**src/rtl/aukv_fetch_pq_pkg.sv**
```systemverilog
// aukv_fetch_pq_pkg: shared constants and helpers for the Auk-V prefetching fetch unit.
package aukv_fetch_pq_pkg;
    localparam int          AUKV_XLEN      = 32;
    localparam logic [31:0] AUKV_NOP_INSTR = 32'h0000_0033;
    localparam logic [31:0] AUKV_RESET_PC  = 32'h0000_0000;

    function automatic int aukv_log2(input int n);
        int r;
        r = 0;
        for (int i = 0; i < 31; i++) if ((1 << i) < n) r = i + 1;
        return r;
    endfunction
endpackage

```
**src/rtl/aukv_fetch_pq_sync_fifo.sv**
```systemverilog
// aukv_fetch_pq_sync_fifo: power-of-2 synchronous FIFO with flush and occupancy count.
module aukv_fetch_pq_sync_fifo
    import aukv_fetch_pq_pkg::*;
#(
    parameter int WIDTH = 64,
    parameter int DEPTH = 4,
    parameter int AW    = aukv_log2(DEPTH),
    parameter int CW    = aukv_log2(DEPTH) + 1
) (
    input  logic             i_clk,
    input  logic             i_rstn,
    input  logic             flush,
    input  logic             push,
    input  logic             pop,
    input  logic [WIDTH-1:0] wdata,
    output logic [WIDTH-1:0] rdata,
    output logic [CW-1:0]    count
);
    logic [WIDTH-1:0] mem [DEPTH];
    logic [AW-1:0]    wp, rp;

    always_ff @(posedge i_clk) if (push) mem[wp] <= wdata;

    always_ff @(posedge i_clk or negedge i_rstn) begin
        if (!i_rstn) begin
            wp    <= '0;
            rp    <= '0;
            count <= '0;
        end else if (flush) begin
            wp    <= '0;
            rp    <= '0;
            count <= '0;
        end else begin
            wp    <= wp + AW'(push);
            rp    <= rp + AW'(pop);
            count <= count + CW'(push) - CW'(pop);
        end
    end

    assign rdata = mem[rp];
endmodule

```
**src/rtl/aukv_fetch_pq.sv**
```systemverilog
// aukv_fetch_pq: prefetching fetch unit with redirect squash; define AUKV_FETCH_MISALIGN_EN
// to report misaligned redirect targets through o_instr_misalign instead of aligning them.
module aukv_fetch_pq
    import aukv_fetch_pq_pkg::*;
#(
    parameter int          DEPTH     = 4,
    parameter int          MAX_OUTST = 2,
    parameter logic [31:0] RESET_PC  = AUKV_RESET_PC,
    parameter logic [31:0] NOP_INSTR = AUKV_NOP_INSTR
) (
    input  logic        i_clk,
    input  logic        i_rstn,
    output logic [31:0] o_instr_addr,
    output logic        o_instr_addr_valid,
    input  logic        i_instr_addr_ready,
    input  logic [31:0] i_instr_data,
    input  logic        i_instr_data_valid,
    input  logic        i_stall,
    input  logic        i_branch_en,
    input  logic [31:0] i_branch_addr,
    input  logic        i_exception,
    input  logic [31:0] i_evec_addr,
    output logic [31:0] o_pc,
    output logic [31:0] o_instr,
    output logic        o_instr_valid
`ifdef AUKV_FETCH_MISALIGN_EN
   ,output logic        o_instr_misalign
`endif
);
    localparam int CW = aukv_log2(DEPTH) + 1;
    localparam int OW = aukv_log2(MAX_OUTST) + 1;

    logic [31:0]   pc, rsp_pc, target;
    logic [OW-1:0] outst;
    logic [7:0]    drop;
    logic [CW-1:0] count;
    logic [63:0]   head;
    logic          redirect, issue, rsp_live, rsp_dead, push, pop, mis;

    assign redirect = i_exception | (i_branch_en & ~i_stall);
`ifdef AUKV_FETCH_MISALIGN_EN
    assign target = i_exception ? i_evec_addr : i_branch_addr;

    // A misaligned target parks the unit on a single faulting entry until the next redirect.
    always_ff @(posedge i_clk or negedge i_rstn) begin
        if (!i_rstn) mis <= 1'b0;
        else if (redirect) mis <= |target[1:0];
    end

    assign o_instr_misalign = mis & o_instr_valid;
`else
    assign target = (i_exception ? i_evec_addr : i_branch_addr) & ~32'h3;
    assign mis    = 1'b0;
`endif

    // outst counts live requests only; squashed ones in flight move into drop.
    assign rsp_dead = i_instr_data_valid & (drop != '0);
    assign rsp_live = i_instr_data_valid & (drop == '0);
    assign push     = rsp_live & ~redirect;

    assign o_instr_addr       = pc;
    assign o_instr_addr_valid = i_rstn & ~redirect & ~mis & (outst < OW'(MAX_OUTST))
                              & (int'(outst) + int'(count) < DEPTH);
    assign issue              = o_instr_addr_valid & i_instr_addr_ready;

    assign o_instr_valid = ~redirect & (mis | (count != '0));
    assign o_instr       = (o_instr_valid & ~mis) ? head[31:0] : NOP_INSTR;
    assign o_pc          = !o_instr_valid ? '0 : (mis ? pc : head[63:32]);
    assign pop           = o_instr_valid & ~i_stall & ~mis;

    always_ff @(posedge i_clk or negedge i_rstn) begin
        if (!i_rstn) begin
            pc     <= RESET_PC;
            rsp_pc <= RESET_PC;
            outst  <= '0;
            drop   <= '0;
        end else if (redirect) begin
            pc     <= target;
            rsp_pc <= target;
            outst  <= '0;
            drop   <= drop + 8'(outst) - 8'(i_instr_data_valid);
        end else begin
            pc     <= issue ? pc + 32'd4 : pc;
            rsp_pc <= push ? rsp_pc + 32'd4 : rsp_pc;
            outst  <= outst + OW'(issue) - OW'(rsp_live);
            drop   <= drop - 8'(rsp_dead);
        end
    end

    always_ff @(posedge i_clk) if (i_rstn) assert (!(i_instr_data_valid && outst == '0 && drop == '0));

    aukv_fetch_pq_sync_fifo #(.WIDTH(64), .DEPTH(DEPTH)) u_fifo (
        .i_clk  (i_clk),
        .i_rstn (i_rstn),
        .flush  (redirect),
        .push   (push),
        .pop    (pop),
        .wdata  ({rsp_pc, i_instr_data}),
        .rdata  (head),
        .count  (count)
    );
endmodule

```
**config.mk**
```make
export PLATFORM = asap7
export DESIGN_NAME = aukv_fetch_pq
export DESIGN_NICKNAME = d
export VERILOG_FILES = /design/src/rtl/aukv_fetch_pq_pkg.sv /design/src/rtl/aukv_fetch_pq_sync_fifo.sv /design/src/rtl/aukv_fetch_pq.sv
export SDC_FILE = /design/constraint.sdc
export NUM_CORES = 1
export LEC_CHECK = 0
export ABC_AREA = 1
export ABC_CLOCK_PERIOD_IN_PS = 276
export BUFFER_PORTS_ARGS = -buffer_cell BUFx4_ASAP7_75t_R
export CAP_MARGIN = 15
export CORE_MARGIN = 1
export CORE_UTILIZATION = 40
export CORNER = BC
export DETAILED_ROUTE_END_ITERATION = 12
export PLACE_DENSITY = 0.68
export SLEW_MARGIN = 30
export SYNTH_ARGS = -nofsm -noshare
export SYNTH_HDL_FRONTEND = slang
export SYNTH_SLANG_ARGS = --single-unit
```
**constraint.sdc**
```tcl
# times in ps, capacitances in fF
create_clock -name i_clk -period 276 [get_ports i_clk]
set_input_delay 27.6 -clock i_clk [delete_from_list [all_inputs] [get_ports i_clk]]
set_output_delay 27.6 -clock i_clk [all_outputs]
set_load 3 [all_outputs]
```
==> run summary, run 1 <==
The flow ran to the end, and the final reports show no timing, DRC or antenna violations. The clock transition time at the flip-flop clock pins of the worst setup and hold paths came out at 14 ps. The worst relative slew slack is 0.602. Across every metal layer, demand over resource in global routing totals 0.0894.

In this run, distinct cell masters in the synthesized netlist total 35. The class of the worst hold path is in2async. The first detailed-routing pass ran for 4 iterations. In the finished design, the share of the clock period the worst path needs comes to 0.993. The die extent in x is 27.2 um.

The die span in y is 27.2 um. STA classifies the critical path startpoint as a flop. The maximum level of the CTS H-tree is 1. The half-perimeter wire length of the detailed placement result came out at 3790 um. The fraction of final layout cells with drive strength greater than 1 is 0.292. Using the TritonRoute via totals, the vias-per-cell ratio works out to 7.21. The CTS sink count came out at 325.

The leakage power of the design is 203 nW. Summing internal, switching and leakage power gives 5.10 mW. The number of inserted filler cells in the final layout came out at 3122. The number of hold-slack violations in the final timing report is 0. For the worst setup path, the data arrival time is 246 ps. The area of all placed cells without fillers is 301 um^2.

The count of antenna diodes in the layout is 0. The final RePlAce weighted congestion came out at 0.554. For this run, the share of the core covered by cells in the final layout is 0.475.

The worst-case IR drop observed on VDD is 0.00620 V. The average footprint of a synthesized cell came out at 0.128 um^2. The power density relative to cell area is 17000 mW/mm^2. TritonCTS built the clock tree. The area enclosed by the die boundary is 742 um^2. The startpoint identified for the worst register-to-register timing path is drop[7].

The first-pass GRT wire length came out at 8750 um. Setup repair after global routing could not meet its margin everywhere. The maximum number of pins on one net before global-route repair came out at 78.

Based on the critical path, the design can be clocked at up to 3650 MHz. The critical path required time is 248 ps. In the routed design, unresolved DRC markers number 0.

Setup violations remaining at the end of the flow were counted as 0. The total vias in the final route is 18400. For this run, the number of Yosys warnings is 1. The cell count after placement is 2418. The largest fanout of any net on the critical path came out at 19. The via count of the first global-routing pass came out at 17000. The mapped cell area is 255 um^2. The number of nets at the end of the flow is 2413. The insertion delay of the later-clocked pin in the worst-skew pair is 69 ps. The longest clock path from root to sink contains 3 buffers. Excluding fillers, the count of instances in the completed layout stands at 2553. Before CTS, the worst setup slack after placement is 22.7 ps. The count of state elements after synthesis came out at 325. The placement-stage cell area is 280 um^2.

Input and output buffers added on the ports amount to 192. The effective utilization at floorplan is 0.403. The area growth from synthesis to layout is 17.9%. The actual transition at the worst max-transition pin came out at 128 ps.

Counting the buffers created by CTS gives 19. The final max-slew violation count is 0. Setup slack on the critical path of the routed design comes to 2.03 ps. On the final layout, the worst clock skew is 6.45 ps.

The count of standard-cell rows is 93. The core region is 633 um^2. The share of the Yosys chip area taken by registers is 0.398. The final-layout worst hold slack came out at 3.34 ps.

The critical path startpoint is u_fifo.count[1]. The detail route stage leaves a number of antenna-violating nets equal to 0. The post-route minimum period came out at 274 ps. The max capacitance violation total came out at 0. After routing, the total negative slack on setup checks comes to 0 ps. The cell count after synthesis came out at 1993. The wire length reported by the detailed router came out at 5830 um.

The worst setup path is captured at an output pin. The average wire per cell in the routed design came out at 2.28 um. After global routing the overflow that remains totals 0. The clock tree root driver cell is BUFx8_ASAP7_75t_R.

The critical path in this run is classified as reg2out. The boundary pin count is 201. The initial DRC count came out at 356.
power by group:
| group | switching [mW] | internal [mW] | total, mW |
|---|---|---|---|
| combinational | 0.730 | 0.783 | 1.51 |
| sequential | 0.163 | 2.01 | 2.17 |
| clock | 0.656 | 0.757 | 1.41 |
per-layer routing:
metal  vias up  track usage  part of all wire  wire length [um]
M7           -            0                 0                 0
M6           0            0                 0                 0
M5           0       0.0113             0.016                92
M4          95       0.0270              0.10               583
M3         910        0.185              0.49              2850
M2       10200        0.211              0.39              2300
M1        7186            -                 -                 -
critical path, cell delays in order (launching register included):
cell,delay (ps)
DFFASRHQNx1_ASAP7_75t_R,49
NAND3x1_ASAP7_75t_R,26
NAND2x2_ASAP7_75t_R,14
BUFx6f_ASAP7_75t_R,18
BUFx12f_ASAP7_75t_R,15
AOI21x1_ASAP7_75t_R,21
BUFx4f_ASAP7_75t_R,18
synthesized netlist by cell type (all sizes together):
master | instances | area (um^2)
AO21 | 440 | 38.5
DFFHQN | 248 | 72.3
NOR2 | 225 | 20.1
NAND2 | 217 | 19.3
OA21 | 153 | 15.6
BUF | 142 | 12.0
AOI21 | 116 | 13.5
INV | 106 | 4.65
AND2 | 91 | 7.96
DFFASRHQN | 77 | 29.2
OAI21 | 50 | 5.83
AND3 | 34 | 2.97
NAND3 | 20 | 3.21
XOR2 | 19 | 3.05
NOR3 | 10 | 1.60
OR4 | 9 | 0.919
AND4 | 7 | 0.714
AOI22 | 6 | 0.875
OR2 | 4 | 0.350
AO22 | 3 | 0.394
AOI211 | 3 | 0.525
OR3 | 3 | 0.262
XNOR2 | 3 | 0.481
OR5 | 2 | 0.233
AND5 | 1 | 0.117
AO221 | 1 | 0.146
OA211 | 1 | 0.117
TIEHI | 1 | 0.0437
TIELO | 1 | 0.0437
cell type report:
cell class | count | area (um^2) | share of cell area
Multi-Input combinational cell | 1418 | 137 | 0.455
Sequential cell | 325 | 102 | 0.338
Timing Repair Buffer | 358 | 38.7 | 0.129
Clock buffer | 26 | 7.26 | 0.0242
Tap cell | 233 | 6.79 | 0.0226
Inverter | 106 | 4.75 | 0.0158
Tie cell | 81 | 3.54 | 0.0118
Clock inverter | 5 | 1.14 | 0.00378
Timing Repair inverter | 1 | 0.0437 | 0.000146
what timing repair did:
item	CTS	global route
resized for setup	3	87
hold endpoints to repair	201	0
setup buffers	11	7
hold buffers	73	0
setup endpoints to repair	63	60
cloned	2	12
pin swaps	2	55
kinds of logic (layout without fill, tap and decap cells):
family	after synthesis	count (layout)	share of synthesized area
XOR/XNOR	22	22	0.0138
AND/OR/NAND/NOR	623	623	0.226
other	2	81	0.000343
flip-flops	325	325	0.398
buffers and inverters	248	496	0.0652
AO/OA/AOI/OAI	773	773	0.296
sequential cells by signal, summed over array words and instances (netlist names):
register      cells
u_fifo.mem      248
drop              8
o_instr_addr     30
u_fifo.wp         2
rsp_pc           30
u_fifo.rp         2
outst             2
u_fifo.count      3
cell usage in the layout (no fill, tap or decap), drive strengths merged, types with 91 or more instances in the layout:
master,instances
DFFHQN,248
AOI21,116
BUF,384
NAND2,217
OA21,153
AO21,440
AND2,91
NOR2,225
INV,109
final timing paths:
| kind | cells past startpoint | endpoint | slack, ps |
|---|---|---|---|
| min reg2reg | 2 | u_fifo.mem[0][59] | 45 |
| max | 6 | o_pc[3] | 2 |
| min in group i_clk | 4 | rsp_pc[5] | 5 |
| max reg2reg | 8 | u_fifo.mem[3][26] | 18 |
| min | 4 | o_instr_addr[5] | 3 |
| max in group asynchronous | 4 | drop[5] | 226 |
(Power assumes the default switching activity.)
==> inputs of run 2 (changes only) <==
Settings changed: PLACE_DENSITY 0.68 to unset.
==> run 2 against run 1 <==
The run now ends with negative setup slack unresolved. Sequential power is essentially flat. Fmax shrank 16%. Sequential share of layout area grew 0.16 points. Via count shrank 1.3%. First-iteration DRC count grew 2.0%. Non-clock buffer count shrank 12. Cell area shrank 0.47%. Combinational power is essentially flat. Worst hold slack gained 0.92 ps. Core utilization shrank 0.22 points. Power shrank 2.5%. Largest power group unchanged.
==> run summary, run 2 (synthesized netlist as in run 1, its figures left out) <==
The run finished, with violations left. The final reports fail on negative setup slack. The post-detailed-route count of antenna-violating nets is 0.

The worst setup path is captured at an output pin. The critical path arrival is 297 ps. The placement-stage cell area came out at 282 um^2. The power density relative to cell area came out at 16600 mW/mm^2. The wire length reported by the detailed router came out at 5840 um. After the first detailed-routing iteration, the DRC count stood at 363. The startpoint identified for the worst register-to-register timing path is drop[5].

The final layout contains 2400 nets. The die span in y is 27.2 um. Registers take 102 um^2. The setup slack at placement came out at 21.2 ps.

The post-route minimum period is 325 ps. The launch point of the worst hold path is i_branch_addr[3]. The setup path with the least slack is of type reg2out. The number of DRC violations after detailed routing came out at 0.

The number of flip-flops under the largest register name is 248. The ratio of final minimum period to clock period came out at 1.18. The worst-case clock skew is 7.16 ps.

The endpoint of the worst hold path is o_instr_addr[3]. The via-per-instance ratio came out at 7.14. The overall global routing resource usage is 0.0926. The worst register-to-register path ends at u_fifo.mem[0][26].

The effective utilization at floorplan is 0.403. The overflow left after global routing came out at 0. Compared with the post-synthesis result, the final layout area differs by 17.3%. The area occupied by multi-input gates came out at 137 um^2. The area of all placed cells without fillers is 299 um^2. The library cells used most frequently in the layout, excluding fill and tap cells, are AO21x1_ASAP7_75t_R, DFFHQNx1_ASAP7_75t_R, NOR2x1_ASAP7_75t_R.

The worst-case IR drop observed on VDD is 0.00639 V. The setup check on the worst reg-to-reg path leaves a slack of 10 ps. The boundary pin count is 201. The utilization after layout is 0.472. The final max-slew violation count came to 0.

The average wire per cell in the routed design is 2.30 um. The type of origin of the critical path is a flop. The total vias in the final route came out at 18200.

In this run the worst hold path is classified as in2reg. The number of cells traversed by the worst register-to-register path came out at 9. The clock tree root driver cell is BUFx8_ASAP7_75t_R. The die covers 742 um^2. Setup repair after global routing could not meet its margin everywhere. Measured against its own limit, the worst slew margin works out to 0.337. The CTS sink count came out at 325. Based on the critical path, the design can be clocked at up to 3080 MHz. The actual transition at the worst max-transition pin is 212 ps. The minimum setup slack in the final design came out at -49.0 ps. The count of input and output buffers is 192.

The maximum level of the CTS H-tree came out at 1. The final number of setup-violating endpoints came out at 47. Entering global routing, the biggest net connects 76 pins. The wire-length estimate of the detail-placed layout is 3820 um. The region available for standard cell placement spans 633 um^2. The accumulated negative setup slack is -1344 ps. The critical path required time is 248 ps. The number of buffers on the longest clock path came out at 3. The max capacitance violation total is 0. The number of inserted filler cells in the final layout came out at 3204. The number of detailed-route iterations in the first pass is 4.

The clock transition time at the flip-flop clock pins of the worst setup and hold paths came out at 14 ps. Counting flops per register, the top entry is u_fifo.mem. The via count of the first global-routing pass came out at 16800. The CTS buffer count came out at 18. The die is 27.2 um wide.

The most common cell after layout, fill and taps aside is AO21x1_ASAP7_75t_R. The count of standard-cell rows came out at 93. The leakage power of the design is 202 nW. TritonCTS built the clock tree.

Of all nets on the critical path, the largest fanout is 62. The first global-routing pass estimated 8970 um of wire. The fraction of final layout cells with drive strength greater than 1 is 0.289.

The count of antenna diodes in the layout came out at 0. The total power after layout is 4.97 mW. The number of hold-slack violations in the final timing report came out at 0. The clock reaches the later pin of the worst-skew pair after 68 ps. The hold-critical path depth came out at 4. The congestion estimate from routability-driven global placement came to 0.542.
[run 2: final cells by class]
type                            instances  share of cell area
Clock buffer                           27              0.0221
Clock inverter                          5             0.00205
Inverter                              106              0.0158
Multi-Input combinational cell       1418               0.458
Sequential cell                       325               0.339
Tap cell                              233              0.0227
Tie cell                               81              0.0118
Timing Repair Buffer                  346               0.128
Timing Repair inverter                  1            0.000195
[run 2: where the power goes]
part	leakage, nW	internal (mW)	switching [mW]
logic	156	0.775	0.726
clock network	6.72	0.668	0.633
registers	39.6	2.01	0.163
[run 2: per-layer routing]
metal	routed length, um	global-route usage	share of wire	vias to the layer above
M2	2470	0.230	0.42	10100
M3	2780	0.187	0.48	824
M4	499	0.0235	0.085	97
M6	0	0	0	0
M7	0	0	0	-
M1	-	-	-	7162
M5	88	0.0101	0.015	0
[run 2: worst max path at each step]
stage                    startpoint                end  slack [ps]  cells past startpoint
finish                 u_fifo.rp[0]           o_pc[17]         -49                      6
CTS                 u_fifo.count[1]            o_pc[2]        -0.5                      5
detailed placement      i_exception            o_pc[2]          21                      7
floorplan                   drop[3]  u_fifo.mem[0][51]          42                     10
global route           u_fifo.rp[0]           o_pc[17]         -49                      6
global placement        i_exception           o_pc[17]          22                      7
[run 2: critical path, cell delays in order, from the launching register on]
cell,delay (ps)
DFFASRHQNx1_ASAP7_75t_R,47
BUFx3_ASAP7_75t_R,20
BUFx24_ASAP7_75t_R,21
AO21x1_ASAP7_75t_R,38
AO21x1_ASAP7_75t_R,18
AOI21x1_ASAP7_75t_R,14
BUFx4f_ASAP7_75t_R,17
[run 2: stage by stage]
stage               hold slack [ps]  cells
finish                         4.25   2542
floorplan                      10.7   2072
detailed placement             31.2   2409
global route                   2.08   2542
CTS                           0.804   2529
global placement               31.9   2409
[run 2: repair_timing]
action / 4_1_cts / 5_1_grt
setup endpoints to repair: 62 / 56
endpoints found under the hold margin: 194 / 0
hold buffers: 74 / 0
pin swaps: 2 / 29
gates resized for setup: 29 / 38
setup buffers: 10 / 9
cloned: 4 / 4
==> inputs of run 3 (changes only) <==
Settings changed: CORE_UTILIZATION 40 to 61, CTS_BUF_LIST set to BUFx8_ASAP7_75t_R, PLACE_DENSITY set to 0.84.
==> run 3 against run 2 <==
The run now ends clean. Critical path type unchanged. Power rose by 1.3%. Critical endpoint is now o_instr[7]. Cell area fell by 1.9%. Worst hold slack got worse by 3.1 ps. Highest routed layer unchanged. Via count rose by 2.1%. Global-route usage rose by 3.1 points.
==> run summary, run 3 (synthesized netlist as in run 1, its figures left out) <==
Data on the critical path arrives at its endpoint at 247 ps. The first global-routing pass estimated 8380 um of wire. The setup slack at placement came out at 19.3 ps.

The actual transition at the worst max-transition pin is 188 ps. In the finished design, the share of the clock period the worst path needs comes to 0.994. The worst setup path is of the reg2out kind. The overall global routing resource usage is 0.123.

STA classifies the critical path endpoint as an output pin. The via count of the first global-routing pass came out at 17300. The power density relative to cell area is 17200 mW/mm^2. The initial utilization of the core area, before any placement, comes to 0.617. Clock tree synthesis inserted a total of 38 buffers. Excluding fillers, the count of instances in the completed layout stands at 2466. The area growth from synthesis to layout is 15.1%. At the later pin of the worst-skew pair, clock insertion delay measures 64 ps.

The sequential cells in the finished layout cover a total of 102 um^2. The maximum number of pins on one net before global-route repair came out at 125. The die extent in x is 22.4 um. The run finished with clean final reports. The half-perimeter wire length of the detailed placement result is 3480 um. The area enclosed by the die boundary came out at 504 um^2. The tool flagged a number of max-cap violations equal to 0.

The maximum level of the CTS H-tree came out at 2. The fraction of final layout cells with drive strength greater than 1 is 0.285. The maximum clock frequency is 3640 MHz.

The leakage power of the design is 194 nW. The count of input and output buffers came out at 192. In the final layout, the multi-input gates occupy 137 um^2.

In this run the critical register-to-register path is launched from drop[5]. The clock tree from TritonCTS is built. The die span in y came out at 22.4 um.

Setup violations remaining at the end of the flow were counted as 0. The largest fanout of any net on the critical path came out at 62. The worst hold path belongs to the class in2async. For this block, the via count after detailed routing is 18500. The post-detailed-route count of antenna-violating nets came out at 0. The number of inserted filler cells in the final layout is 2070. The count of antenna diodes in the layout came out at 0. The critical path required time came out at 248 ps. The number of nets at the end of the flow is 2397. The CTS sink count is 325. After detailed routing, the number of remaining DRC violations is 0.

The worst relative slew slack is 0.412. Summing internal, switching and leakage power gives 5.04 mW. The final RePlAce weighted congestion came out at 0.565.

The number of buffers on the longest clock path is 3. The maximum ir drop on the vdd rail is 0.00537 V. The first detailed-routing pass ran for 4 iterations.

201 I/O pins were placed. The worst path in the final design needs a cycle of 274 ps, including I/O delays and setup. The critical path startpoint is u_fifo.rp[0].

The tree is rooted in a BUFx8_ASAP7_75t_R. After detailed routing, the average wire length per cell comes to 2.12 um. The number of flip-flops under the largest register name is 248.

In the post-route analysis, the smallest setup slack over all paths is 1.52 ps. The utilization after layout came out at 0.710. The initial DRC count is 386.

Counting flops per register, the top entry is u_fifo.mem. The worst-case clock skew came out at 4.37 ps. The clock transition time at the flip-flop clock pins of the worst setup and hold paths came out at 12 ps.

Summed over all layers, the global routing overflow is 0. The floorplan has 75 rows. In the layout the commonest cells are AO21x1_ASAP7_75t_R, DFFHQNx1_ASAP7_75t_R, NOR2x1_ASAP7_75t_R.

The placeable core area is 413 um^2. The number of hold-slack violations in the final timing report is 0. The type of origin of the critical path is a flop. The final max-slew violation count is 0. The via-per-instance ratio came out at 7.52. The final-layout worst hold slack is 1.11 ps. The cell count after placement came out at 2321. The wire length reported by the detailed router came out at 5230 um.

The most common cell after layout, fill and taps aside is AO21x1_ASAP7_75t_R.
run 3: cell count changes in the layout (fill, tap and decap cells not counted), sizes merged:
| cell | delta |
|---|---|
| INV | +14 |
| BUF | -6 |
| CKINVDC | -1 |
run 3: critical path, cell delays in order, from the launching register on:
cell                     delay [ps]
DFFASRHQNx1_ASAP7_75t_R          49
BUFx3_ASAP7_75t_R                20
BUFx24_ASAP7_75t_R               22
AO21x1_ASAP7_75t_R               26
AO21x1_ASAP7_75t_R               17
AOI21x1_ASAP7_75t_R               9
BUFx4_ASAP7_75t_R                21
run 3: timing repair:
action | 4_1_cts | 5_1_grt
setup endpoints to repair | 62 | 66
setup buffers | 2 | 11
pin swaps | 1 | 22
resized for setup | 11 | 9
endpoints found under the hold margin | 162 | 9
gates cloned | 0 | 1
hold buffers | 68 | 1
run 3: layout make-up:
cell class / instances / share of cell area
clock buffers: 43 / 0.0256
clock inverters: 19 / 0.00308
inverters: 106 / 0.0161
multi-input cells: 1418 / 0.466
flip-flops and latches: 325 / 0.346
well taps: 150 / 0.0149
tie cells: 81 / 0.0121
repair buffers: 324 / 0.116
run 3: per-layer routing:
metal	routed length [um]	GRT usage	up-vias
M7	0	0	-
M6	0	0	0
M5	106	0.0199	0
M4	629	0.0368	132
M3	2600	0.259	1188
M2	1890	0.284	10100
M1	-	-	7166
run 3: path summary, 6_finish.rpt:
kind                                         end  slack [ps]  cells past startpoint
worst max-delay path                  o_instr[7]           2                      6
worst min-delay path             o_instr_addr[3]           1                      4
worst max register to register  u_fifo.mem[1][0]           6                      8
worst min register to register  u_fifo.mem[2][0]          45                      2
max in group asynchronous                drop[4]         207                      4
min in group i_clk               u_fifo.count[0]           4                      3
run 3: power by group:
| group | switching, mW | internal, mW | total (mW) |
|---|---|---|---|
| registers | 0.169 | 2.02 | 2.18 |
| clock network | 0.623 | 0.719 | 1.34 |
| logic | 0.729 | 0.781 | 1.51 |
run 3: through the flow:
stage | TNS, ps | instance area (um^2)
3_3_place_gp | 0 | 278
6_report | 0 | 294
4_1_cts | 0 | 292
5_1_grt | -183 | 294
3_5_place_dp | 0 | 278
2_1_floorplan | 0 | 258
